`config.mk`:
```
export PLATFORM = asap7
export DESIGN_NAME = calc_ctrl
export DESIGN_NICKNAME = d
export VERILOG_FILES = /design/src/rtl/calc_pkg.sv /design/src/rtl/calc_mul_iter.sv /design/src/rtl/calc_ctrl.sv
export SDC_FILE = /design/constraint.sdc
export NUM_CORES = 1
export LEC_CHECK = 0
export ABC_AREA = 1
export BUFFER_PORTS_ARGS = -buffer_cell BUFx2_ASAP7_75t_R
export CORE_MARGIN = 2.5
export CORE_UTILIZATION = 55
export CORNER = BC
export CTS_CLUSTER_DIAMETER = 25
export DETAILED_ROUTE_END_ITERATION = 10
export GPL_TIMING_DRIVEN = 0
export PLACE_DENSITY = 0.71
export SYNTH_ARGS = -nofsm -noshare
export SYNTH_HDL_FRONTEND = slang
export SYNTH_SLANG_ARGS = --single-unit
export TNS_END_PERCENT = 100
```
`constraint.sdc`:
```
# times in ps, capacitances in fF
create_clock -name clk_g -period 300 [get_ports clk_g]
set_input_delay 15 -clock clk_g [delete_from_list [all_inputs] [get_ports clk_g]]
set_output_delay 15 -clock clk_g [all_outputs]
set_load 2 [all_outputs]
```
`src/rtl/calc_pkg.sv`:
```
// Shared types for the hex calculator sequencing controller.
// Operator codes, controller states and the datapath width.
package calc_pkg;

  localparam int DATA_W = 32;

  typedef enum logic [1:0] {
    OP_ADD = 2'b00,
    OP_SUB = 2'b01,
    OP_MUL = 2'b10,
    OP_AND = 2'b11
  } op_e;

  typedef enum logic [1:0] {
    S_A    = 2'b00,
    S_B    = 2'b01,
    S_CALC = 2'b10,
    S_DONE = 2'b11
  } state_e;

endpackage

```
`src/rtl/calc_mul_iter.sv`:
```
// Iterative shift-add multiplier, one step per clock.
// Ports: start_i/a_i/b_i begin a run, abort_i kills it, done_o/prod_o report it.
module calc_mul_iter
  import calc_pkg::*;
#(
  parameter int STEPS = DATA_W
) (
  input  logic                clk_g,
  input  logic                rst_n,
  input  logic                start_i,
  input  logic [DATA_W-1:0]   a_i,
  input  logic [DATA_W-1:0]   b_i,
  input  logic                abort_i,
  output logic                done_o,
  output logic [2*DATA_W-1:0] prod_o
);

  localparam int CW = $clog2(STEPS + 1);

  logic [2*DATA_W-1:0] acc_q;
  logic [DATA_W-1:0]   a_q;
  logic [CW-1:0]       cnt_q;
  logic                run_q;

  // Low half holds the remaining multiplier bits; the high half
  // accumulates and everything shifts right once per step.
  function automatic logic [2*DATA_W-1:0] step(
    input logic [2*DATA_W-1:0] acc,
    input logic [DATA_W-1:0]   a
  );
    logic [DATA_W:0] s;
    s = {1'b0, acc[2*DATA_W-1:DATA_W]}
      + (acc[0] ? {1'b0, a} : '0);
    return {s, acc[DATA_W-1:1]};
  endfunction

  // The start cycle performs the first step, so the final step
  // lands one edge before the controller consumes the product.
  always_ff @(posedge clk_g or negedge rst_n) begin
    if (!rst_n) begin
      acc_q <= '0;
      a_q   <= '0;
      cnt_q <= '0;
      run_q <= 1'b0;
    end else if (abort_i) begin
      run_q <= 1'b0;
    end else if (start_i) begin
      acc_q <= step({{DATA_W{1'b0}}, b_i}, a_i);
      a_q   <= a_i;
      cnt_q <= CW'(1);
      run_q <= 1'b1;
    end else if (run_q) begin
      if (cnt_q == CW'(STEPS)) begin
        run_q <= 1'b0;
      end else begin
        acc_q <= step(acc_q, a_q);
        cnt_q <= cnt_q + CW'(1);
      end
    end
  end

  assign done_o = run_q && (cnt_q == CW'(STEPS));
  assign prod_o = acc_q;

endmodule

```
`src/rtl/calc_ctrl.sv`:
```
// Hex calculator sequencer: digit entry, operator latch, calculation.
// Ports: key/op/eq/clr pulses in; disp_value/disp_load/busy/ovf out.
module calc_ctrl
  import calc_pkg::*;
#(
  parameter int DIGITS    = 8,
  parameter int MUL_STEPS = 32
) (
  input  logic              clk_g,
  input  logic              rst_n,
  input  logic              key_valid,
  input  logic [3:0]        key_code,
  input  logic              op_valid,
  input  logic [1:0]        op_code,
  input  logic              eq_valid,
  input  logic              clr_valid,
  output logic [DATA_W-1:0] disp_value,
  output logic              disp_load,
  output logic              busy,
  output logic              ovf
);

  localparam int CW = $clog2(DIGITS + 1);

  state_e              state_q, state_d;
  op_e                 op_q, op_d;
  logic [DATA_W-1:0]   a_q, a_d;
  logic [DATA_W-1:0]   b_q, b_d;
  logic [CW-1:0]       cnt_q, cnt_d;
  logic [DATA_W-1:0]   disp_q, disp_d;
  logic                load_q, load_d;
  logic                busy_q, busy_d;
  logic                ovf_q, ovf_d;

  logic                full_w;
  logic [DATA_W:0]     sum_w, dif_w;
  logic                mul_start;
  logic                mul_done;
  logic [2*DATA_W-1:0] prod_w;

  assign full_w = (cnt_q == CW'(DIGITS));
  assign sum_w  = {1'b0, a_q} + {1'b0, b_q};
  assign dif_w  = {1'b0, a_q} - {1'b0, b_q};

  calc_mul_iter #(
    .STEPS(MUL_STEPS)
  ) u_mul (
    .clk_g  (clk_g),
    .rst_n  (rst_n),
    .start_i(mul_start),
    .a_i    (a_q),
    .b_i    (b_q),
    .abort_i(clr_valid),
    .done_o (mul_done),
    .prod_o (prod_w)
  );

  always_comb begin
    state_d   = state_q;
    op_d      = op_q;
    a_d       = a_q;
    b_d       = b_q;
    cnt_d     = cnt_q;
    disp_d    = disp_q;
    load_d    = 1'b0;
    ovf_d     = ovf_q;
    mul_start = 1'b0;

    if (clr_valid) begin
      state_d = S_A;
      a_d     = '0;
      b_d     = '0;
      cnt_d   = '0;
      ovf_d   = 1'b0;
      disp_d  = '0;
      load_d  = 1'b1;
    end else begin
      unique case (state_q)
        S_A: begin
          if (op_valid) begin
            op_d    = op_e'(op_code);
            b_d     = '0;
            cnt_d   = '0;
            state_d = S_B;
          end else if (key_valid && !full_w) begin
            a_d    = {a_q[DATA_W-5:0], key_code};
            cnt_d  = cnt_q + CW'(1);
            disp_d = a_d;
            load_d = 1'b1;
          end
        end
        S_B: begin
          if (op_valid) begin
            op_d = op_e'(op_code);
          end else if (eq_valid) begin
            state_d   = S_CALC;
            mul_start = (op_q == OP_MUL);
          end else if (key_valid && !full_w) begin
            b_d    = {b_q[DATA_W-5:0], key_code};
            cnt_d  = cnt_q + CW'(1);
            disp_d = b_d;
            load_d = 1'b1;
          end
        end
        S_CALC: begin
          if (op_q != OP_MUL || mul_done) begin
            state_d = S_DONE;
            load_d  = 1'b1;
            unique case (op_q)
              OP_ADD: begin
                a_d   = sum_w[DATA_W-1:0];
                ovf_d = sum_w[DATA_W];
              end
              OP_SUB: begin
                a_d   = dif_w[DATA_W-1:0];
                ovf_d = dif_w[DATA_W];
              end
              OP_MUL: begin
                a_d   = prod_w[DATA_W-1:0];
                ovf_d = |prod_w[2*DATA_W-1:DATA_W];
              end
              OP_AND: begin
                a_d   = a_q & b_q;
                ovf_d = 1'b0;
              end
            endcase
            disp_d = a_d;
          end
        end
        S_DONE: begin
          if (op_valid) begin
            op_d    = op_e'(op_code);
            b_d     = '0;
            cnt_d   = '0;
            state_d = S_B;
          end else if (eq_valid) begin
            state_d   = S_CALC;
            mul_start = (op_q == OP_MUL);
          end else if (key_valid) begin
            a_d     = {{(DATA_W-4){1'b0}}, key_code};
            cnt_d   = CW'(1);
            disp_d  = a_d;
            load_d  = 1'b1;
            state_d = S_A;
          end
        end
      endcase
    end

    busy_d = (state_d == S_CALC);
  end

  always_ff @(posedge clk_g or negedge rst_n) begin
    if (!rst_n) begin
      state_q <= S_A;
      op_q    <= OP_ADD;
      a_q     <= '0;
      b_q     <= '0;
      cnt_q   <= '0;
      disp_q  <= '0;
      load_q  <= 1'b0;
      busy_q  <= 1'b0;
      ovf_q   <= 1'b0;
    end else begin
      state_q <= state_d;
      op_q    <= op_d;
      a_q     <= a_d;
      b_q     <= b_d;
      cnt_q   <= cnt_d;
      disp_q  <= disp_d;
      load_q  <= load_d;
      busy_q  <= busy_d;
      ovf_q   <= ovf_d;
    end
  end

  assign disp_value = disp_q;
  assign disp_load  = load_q;
  assign busy       = busy_q;
  assign ovf        = ovf_q;

endmodule

```
== Word-level counts from Yosys, hierarchy flattened ==
Index checks and enable logic that the tools add are counted.

* Register bits: 210
* Input bits: 12
* Logic and storage cells: 132

* $add $sub $neg: 5
* Eq/ne operators: 23
* Muxes and demuxes: 65
* Bitwise operators: 2
* Reduce and logical (&&, ||, !) cells: 24

{| class="wikitable"
|+ Operator list
! operator !! count
|-
| two-way mux 32 bit || 15
|-
| one-hot mux 32 bit (4 select lines) || 2
|-
| two-way mux 64 bit || 3
|-
| one-hot mux 32 bit (3 select lines) || 1
|-
| one-hot mux 32 bit (2 select lines) || 1
|-
| adder 32 x 32 -> 33 bit || 1
|-
| adder 32 x 33 -> 33 bit || 1
|-
| subtractor 32 x 32 -> 33 bit || 1
|-
| bitwise AND 32 bit || 1
|-
| two-way mux 4 bit || 8
|-
| OR reduction 32 bit || 1
|-
| != test 3 bit, second input constant || 9
|-
| two-way mux 1 bit || 20
|-
| two-way mux 6 bit || 3
|-
| two-way mux 2 bit || 8
|-
| one-hot mux 4 bit (3 select lines) || 1
|-
| == test 2 bit, second input constant || 5
|-
| AND reduction 5 bit || 2
|-
| AND reduction 9 bit || 1
|-
| != test 4 bit, second input constant || 2
|-
| one-hot mux 1 bit (4 select lines) || 2
|-
| one-hot mux 2 bit (4 select lines) || 1
|-
| nonzero test 4 bit || 2
|-
| AND reduction 7 bit || 1
|-
| other kinds (18) || 27
|}

== Longest topological paths before layout ==
Gate-level depths: netlist of the first run.

* Depth after elaboration: 8
* Mapped depth: 15
* Depth with buffers taken out: 15

== By module ==
A second synthesis of the first run with hierarchy kept.

* Cell total of the unflattened synthesis: 2696
* Area, all modules: 318.208 sq um

{| class="wikitable"
|+ Modules (own cells, without submodules)
! module !! times used !! cells an instance !! area each (sq um) !! seq. area each (sq um)
|-
| calc_ctrl || 1 || 1616 || 186.668 || 40.562
|-
| calc_mul_iter || 1 || 1080 || 131.541 || 39.045
|}

== Worst setup path before layout of the first run ==
No wires, ideal clock.

* Path kind: flip-flop to flip-flop
* Start: register b_q[1]
* End: register a_q[24]
* Setup time: 15.1 ps
* Arrival time: 261.9 ps
* Required time: 284.9 ps
* Slack: 23.0 ps
* Cell stages (with the launch flop): 14
* Buffers on the path: 0
* Period minus slack after synthesis: 277.0 ps
* Cells stage by stage: DFFASRHQNx1 -> INVx1 -> FAx1 -> MAJx2 -> OAI21x1 -> NAND3x1 -> AOI21x1 -> NOR2x1 -> OAI21x1 -> OR2x2 -> NAND2x1 -> NAND2x1 -> AOI21x1 -> OAI21x1

* Word-level cells in the longest chain between the ends: 5
* Elaborated cells between the ends (all ways): 6

{| class="wikitable"
|+ RTL lines
! what !! line !! text
|-
| start: declaration || calc_ctrl.sv:28 || <nowiki>logic [DATA_W-1:0] b_q, b_d;</nowiki>
|-
| start signal: assignment || calc_ctrl.sv:158 || <nowiki>b_q <= '0;</nowiki>
|-
| start signal: assignment || calc_ctrl.sv:168 || <nowiki>b_q <= b_d;</nowiki>
|-
| subtractor 32 x 32 -> 33 bit / adder 32 x 32 -> 33 bit (equally long branches) || calc_ctrl.sv:43, calc_ctrl.sv:42 ||
|-
| one-hot mux 32 bit (4 select lines) * || calc_ctrl.sv:109 || <nowiki>unique case (op_q)</nowiki>
|-
| two-way mux 32 bit * || calc_ctrl.sv:106 || <nowiki>if (op_q != OP_MUL || mul_done) begin</nowiki>
|-
| one-hot mux 32 bit (3 select lines) * || calc_ctrl.sv:78 || <nowiki>unique case (state_q)</nowiki>
|-
| two-way mux 32 bit * || calc_ctrl.sv:69 || <nowiki>if (clr_valid) begin</nowiki>
|-
| end signal: assignment || calc_ctrl.sv:157 || <nowiki>a_q <= '0;</nowiki>
|-
| end signal: assignment || calc_ctrl.sv:167 || <nowiki>a_q <= a_d;</nowiki>
|-
| end: declaration || calc_ctrl.sv:27 || <nowiki>logic [DATA_W-1:0] a_q, a_d;</nowiki>
|}

Mark *: on every way between the ends. The rest lies on a longest branch, timed or not. The select of a mux whose other input is x is not followed.
A chain may end at the register's enable or synchronous reset.

== Final worst setup path of the first run ==
* Start: register state_q[1]
* End: register a_q[24]

* Word-level cells in the longest chain between the ends: 3
* Elaborated cells between the ends (all ways): 13

{| class="wikitable"
|+ RTL lines
! what !! line !! text
|-
| start: declaration || calc_ctrl.sv:25 || <nowiki>state_e state_q, state_d;</nowiki>
|-
| start signal: assignment || calc_ctrl.sv:165 || <nowiki>state_q <= state_d;</nowiki>
|-
| == test 2 bit / zero test 2 bit (equally long branches) || calc_ctrl.sv:78 ||
|-
| != test 3 bit (no line), or another cell as far along || n/a ||
|-
| AND reduction 7 bit (no line) / two-way mux 32 bit (equally long branches) || n/a ||
|}

Several ways; a longest one is shown, not always the timed one.

==> results.yml, run 1 <==
outcome:
  status: "finished, final reports clean"
detailed_routing:
  drt-pass1-iter-count: 6
  route.antenna.remaining_nets: 0
  first_iter_violations: 514
  wl_m3_mm: 4.02
  wl_per_cell_um: 2.73
  drc_errors: 0
  viasPerCell: 8.10
  wl_m2_mm: 2.67
  wl_m4_mm: 1.08
  vias: 23700
  wl_mm: 7.99
synthesis:
  yosysSeqAreaShare_pct: 27.8
  syn_area_per_cell_um2: 0.119
  ys_ff_latch: 210
  synth_area_um2: 286
  ys_async_sr_fraction_pct: 100
  synth_flop_cell: "DFFASRHQNx1"
  ys_warn_count: 1
  synth_cell_type_count: 46
  synthCells: 2404
floorplan:
  row_count: 83
  initial_core_util_pct: 56.2
  pin_count: 47
  die-area_um2: 773
  die_w_um: 27.8
  coreArea_um2: 509
  fp.dieH_um: 27.8
placed_design:
  place_congestion: 0.659
  dp_hpwl_mm: 6.52
  placed_cells: 2828
  pre_cts_ws_ps: -8.81
  port_buffers: 46
grt:
  grt_pass1_wl_mm: 11.8
  grt_pass1_vias: 20600
  grt_util_all_layers_pct: 12.1
  grt_overflow: 0
  grt_max_degree: 71
run:
  maxCapViolations: 0
setup_path:
  cp.depth: 9
  crit_path_start: "state_q[1]"
  start_kind: "flip-flop"
  reg2reg_to: "a_q[24]"
  arrival_ps: 349
  path_buf_inv: 4
  crit_path_end_kind: "flip-flop"
  crit_slowest_cell: "DFFASRHQNx1"
  crit_family: "simple AND/OR/NAND/NOR gates"
  r2r_cells: 9
  worst_ep_required_time_ps: 351
  r2r_setup_slack_ps: 3
  crit_end: "a_q[24]"
  path_max_fanout: 10
  critPathKind: "flip-flop to flip-flop"
  r2r-start: "state_q[1]"
  crit_chain: "BUFx2, INVx2, AND3x1, OR3x1, NOR2x1, AND2x2, INVx3, BUFx6f, OAI21x1"
  critPathMaxStageDelay_ps: 48
timing:
  setup_slack_ps: 2.60
  hold_viol: 0
  holdWs_ps: 4.35
  tightest_slew_ps: 183
  fin_crit_sh_pct: 99.1
  worst_clock_skew_ps: 8.71
  rsz0062_at_grt: "true"
  drv_slew: 0
  max_freq_mhz: 3360
  setup_viol: 0
  final.min_clock_period_ps: 297
  slew_headroom_pct: 42.8
cts:
  clock_sinks: 210
  numCtsBuffers: 14
  clock_path_buffers: 3
  cts-htree-levels: 1
  worstSkewPairLatency_ps: 68
  cts_root_buf: "BUFx8"
  cts.reportedPaths.clkPinSlew_ps: 15
  cts_tree: "built"
power_and_ir_drop:
  pwr_density_cell_nw_per_um2: 22500
  p_leak_nw: 195
  power_mw: 7.14
  p_switching_mw: 3.75
  switching_share_pct: 52.5
  power.share.clock_pct: 12.5
  p_int_mw: 3.39
  seq_power_share_pct: 16.0
  p_comb_share_pct: 71.5
  ir_drop_v: 0.00917
cells_and_area:
  nets: 2765
  final_cells: 2924
  areaGrowthSynthToFinish_pct: 10.9
  drive_above_1_share_pct: 23.0
  num_antenna_cells: 0
  post-route-util_pct: 62.3
  num-fill-cells: 2824
min_path:
  hp-class: "input pin to flip-flop"
  holdPathStages: 5
  worstHoldStart: "key_code[0]"
[metrics by stage]
| step | setup TNS [ps] | instance area [um^2] |
|---|---|---|
| after floorplan | 0 | 295 |
| after global placement | -96.1 | 303 |
| final | 0 | 317 |
| after global routing | -5.77 | 317 |
| after CTS | -0.411 | 314 |
| after detailed placement | -125 | 304 |
[what timing repair did]
action / CTS / global route
endpoints found under the setup margin: 55 / 63
gates resized for setup: 3 / 20
hold buffers: 32 / 0
setup buffers: 5 / 36
pin swaps: 1 / 19
hold endpoints to repair: 167 / 0
[cells by family after synthesis]
family,Yosys count,share of synthesized area [%]
AO/OA/AOI/OAI,833,32.5
AND/OR/NAND/NOR,776,25.0
buffers and inverters,475,8.65
flip-flops,210,27.8
XOR/XNOR,92,5.18
adder cells (fa/ha/maj),17,0.831
other,1,0.0153
[synth_stat cells (2+ instances only)]
master	n	share of area, %
AND2x2	163	5.0
AND2x4	4	0.20
AND3x1	103	3.1
AND4x1	7	0.25
AND5x1	4	0.16
AO21x1	222	6.8
AO21x2	2	0.071
AO221x1	38	1.9
AO22x1	2	0.092
AO32x1	33	1.3
AOI211x1	4	0.24
AOI21x1	256	10
AOI221x1	3	0.21
AOI22x1	25	1.3
BUFx12f	3	0.28
BUFx2	77	2.0
BUFx3	8	0.24
BUFx4	2	0.071
BUFx6f	4	0.20
DFFASRHQNx1	210	28
FAx1	2	0.14
INVx1	369	5.6
INVx2	10	0.20
INVx3	2	0.051
MAJx2	15	0.69
NAND2x1	217	6.6
NAND2x2	12	0.61
NAND3x1	11	0.62
NOR2x1	210	6.4
NOR2x2	19	0.97
NOR3x1	8	0.45
OA211x2	7	0.29
OA21x2	39	1.4
OA22x2	5	0.25
OAI21x1	185	7.5
OAI22x1	12	0.61
OR2x2	12	0.37
OR3x1	2	0.061
OR4x1	2	0.071
XNOR2x1	2	0.12
XNOR2x2	26	1.5
XOR2x1	2	0.12
XOR2x2	62	3.5
[per-layer routing]
metal	track usage, %	share of wire [%]	vias to the layer above
M1	-	-	8423
M2	27.6	33	13100
M3	25.8	50	1994
M4	3.36	13	177
M5	1.94	2.8	2
M6	0	0.025	0
M7	0	0	-
[worst register-to-register path, stage delays in order, from the launching register on]
cell	delay (ps)
DFFASRHQNx1	48
BUFx2	30
INVx2	25
AND3x1	21
OR3x1	29
NOR2x1	39
AND2x2	29
INVx3	15
BUFx6f	22
OAI21x1	25
[cell usage in the layout (no fill, tap or decap), types with 7 or more instances in the layout]
cell / Yosys / routed
NAND3x1: 11 / 11
INVx1: 369 / 366
OAI22x1: 12 / 12
NAND2x1: 217 / 217
TIEHIx1: 1 / 210
AOI21x1: 256 / 256
AND3x1: 103 / 97
AOI22x1: 25 / 25
MAJx2: 15 / 15
BUFx3: 8 / 48
XNOR2x2: 26 / 26
OAI21x1: 185 / 185
AND2x2: 163 / 161
DFFASRHQNx1: 210 / 210
AND4x1: 7 / 7
NOR3x1: 8 / 8
NOR2x1: 210 / 202
AND3x2: 1 / 7
OA21x2: 39 / 39
AO32x1: 33 / 33
OR2x2: 12 / 12
BUFx16f: 0 / 15
NOR2x2: 19 / 27
NAND2x2: 12 / 12
INVx2: 10 / 12
AO221x1: 38 / 38
XOR2x2: 62 / 62
BUFx2: 77 / 153
OA211x2: 7 / 7
AO21x1: 222 / 222
[power by group through the flow]
stage                     Clock (mW)  Combinational (mW)  Sequential, mW
after floorplan                    0                4.26            1.15
after global placement             0                4.87            1.17
after detailed placement           0                4.92            1.17
after CTS                      0.892                4.97            1.15
after global routing           0.922                5.28            1.15
final                          0.891                5.11            1.14
[worst min path at each step]
stage	slack [ps]	end
6_report	4	disp_value[0]
5_1_grt	3	a_q[0]
4_1_cts	1	a_q[0]
3_5_place_dp	24	cnt_q[0]
3_3_place_gp	29	state_q[1]
2_1_floorplan	-2	a_q[0]
[area by class of cell]
class / count / area (um^2) / area share [%]
flip-flops and latches: 210 / 79.6 / 25.1
multi-input cells: 1718 / 182 / 57.5
clock buffers: 17 / 4.72 / 1.49
repair buffers: 122 / 10.3 / 3.25
well taps: 166 / 4.84 / 1.52
clock inverters: 6 / 1.53 / 0.482
inverters: 381 / 16.9 / 5.33
tie cells: 210 / 9.19 / 2.89
plain buffers: 94 / 7.93 / 2.50
[sequential cells by signal, summed over array words and instances (netlist names), 2 cells and up]
register and count:
cnt_q 4, op_q 2, disp_value 32, b_q 32, u_mul.cnt_q 6, a_q 32
u_mul.a_q 32, u_mul.prod_o 64, state_q 2
Power figures use the tool's default switching activity.
==> run 2, diff against run 1 <==
--- a/config.mk
+++ b/config.mk
@@ -8,12 +8,12 @@
 export ABC_AREA = 1
 export BUFFER_PORTS_ARGS = -buffer_cell BUFx2_ASAP7_75t_R
 export CORE_MARGIN = 2.5
-export CORE_UTILIZATION = 55
+export CORE_UTILIZATION = 41
 export CORNER = BC
 export CTS_CLUSTER_DIAMETER = 25
 export DETAILED_ROUTE_END_ITERATION = 10
 export GPL_TIMING_DRIVEN = 0
-export PLACE_DENSITY = 0.71
+export PLACE_DENSITY = 0.55
 export SYNTH_ARGS = -nofsm -noshare
 export SYNTH_HDL_FRONTEND = slang
 export SYNTH_SLANG_ARGS = --single-unit
==> run 2 against run 1 <==
  * Count of clock-buffer cells in the layout increased by 5
  * Clock power increased by 2.8%
  * Hold slack improved by 0.50 ps
  * Register-to-register slack about the same
  * Sequential share of layout area decreased by 0.25 points
  * Critical endpoint is now b_q[7]
  * Maximum frequency increased by 0.22%
  * Wire length increased by 8.5%
  * Critical path depth unchanged
  * Largest cell class unchanged
==> results.yml, run 2 (synthesis gave the netlist of run 1 again) <==
outcome:
  status: "finished, final reports clean"
cts:
  clock_sinks: 210
  numCtsBuffers: 15
  worstSkewPairLatency_ps: 67
  cts-htree-levels: 1
  cts_tree: "built"
  cts.reportedPaths.clkPinSlew_ps: 13
  cts_root_buf: "BUFx8"
  clock_path_buffers: 3
detailed_routing:
  viasPerCell: 7.73
  first_iter_violations: 482
  wl_per_cell_um: 2.87
  wl_mm: 8.67
  route.antenna.remaining_nets: 0
  drc_errors: 0
  vias: 23400
  drt-pass1-iter-count: 4
power_and_ir_drop:
  switching_share_pct: 52.2
  p_switching_mw: 3.78
  p_int_mw: 3.45
  power.share.clock_pct: 12.7
  p_comb_share_pct: 71.5
  seq_power_share_pct: 15.8
  ir_drop_v: 0.00731
  p_leak_nw: 196
  pwr_density_cell_nw_per_um2: 22600
grt:
  grt_pass1_vias: 20200
  grt_max_degree: 76
  grt_pass1_wl_mm: 12.4
  grt_util_all_layers_pct: 10.1
  grt_overflow: 0
setup_path:
  critPathKind: "flip-flop to flip-flop"
  worst_ep_required_time_ps: 350
  path_max_fanout: 10
  arrival_ps: 347
  start_kind: "flip-flop"
  crit_path_end_kind: "flip-flop"
timing:
  fin_crit_sh_pct: 98.9
  setup_tns_ps: 0
  holdWs_ps: 4.85
  max_freq_mhz: 3370
  setup_viol: 0
  worst_clock_skew_ps: 6.42
  slew_headroom_pct: 10.1
  tightest_slew_ps: 288
  final.min_clock_period_ps: 297
  hold_viol: 0
  drv_slew: 0
  setup_slack_ps: 3.26
min_path:
  hp-class: "input pin to flip-flop"
cells_and_area:
  num_antenna_cells: 0
  layout_commonest_cell: "INVx1"
  post-route-util_pct: 46.5
  drive_above_1_share_pct: 23.7
  layout_common_cells: "364 x INVx1, 256 x AOI21x1, 222 x AO21x1"
  areaGrowthSynthToFinish_pct: 12.1
  nets: 2783
  largest_register_ffs: 64
run:
  maxCapViolations: 0
floorplan:
  pin_count: 47
  fp.dieH_um: 31.4
  coreArea_um2: 690
  die-area_um2: 987
  die_w_um: 31.4
  initial_core_util_pct: 41.5
  row_count: 97
placed_design:
  port_buffers: 46
  pre_cts_ws_ps: -19.8
  dp_hpwl_mm: 7.07
  place_congestion: 0.662
[run 2: worst paths after layout]
path                           startpoint              to  slack, ps  cells after the start
setup / recovery               state_q[1]          b_q[7]          3                      9
hold / removal                key_code[1]          a_q[1]          5                      6
min in group asynchronous           rst_n        cnt_q[1]          6                      6
setup reg to reg               state_q[1]          b_q[7]          3                      9
max in group asynchronous           rst_n         a_q[25]        157                      7
hold reg to reg            disp_value[13]  disp_value[13]         39                      1
[run 2: power by group through the flow]
stage / registers [mW] / clock network, mW / logic (mW)
finish: 1.14 / 0.916 / 5.17
global route: 1.16 / 0.955 / 5.36
CTS: 1.15 / 0.926 / 5.03
detailed placement: 1.17 / 0 / 4.98
global placement: 1.18 / 0 / 4.94
floorplan: 1.15 / 0 / 4.26
[run 2: metal layers]
metal  GRT usage, %  wire length, um  part of all wire (%)
M6                0                0                     0
M4             1.87              789                   9.1
M7                0                0                     0
M2             23.9             3350                    39
M3             21.2             4330                    50
M5             1.46              195                   2.3
[run 2: area by class of cell]
type	instances	area, um^2
fill	3729	370
multi-input combinational	1718	182
sequential	210	79.6
inverter	381	17.0
timing repair buffer	139	11.5
tie	210	9.19
buffer	94	7.90
tap	243	7.09
clock buffer	22	5.29
clock inverter	3	0.583
[run 2: repair_timing]
item | 4_1_cts | 5_1_grt
hold endpoints to repair | 85 | 0
endpoints found under the setup margin | 55 | 53
setup buffers | 8 | 48
resized for setup | 7 | 21
hold buffers | 35 | 0
pin swaps | 2 | 25
[run 2: through the flow]
stage | cell area, um^2 | total power [mW] | cells
global route | 321 | 7.47 | 3020
floorplan | 295 | 5.41 | 2613
global placement | 306 | 6.12 | 2902
CTS | 316 | 7.10 | 2972
finish | 321 | 7.23 | 3020
detailed placement | 306 | 6.15 | 2904
[run 2: worst max-delay path, cell delays in order, from the launching register on]
cell and delay, ps:
DFFASRHQNx1 48, BUFx2 30, INVx2 25, AND3x2 35, NOR2x1 11, INVx1 13, NOR2x2 22, INVx3 20
BUFx2 30, AO21x1 22
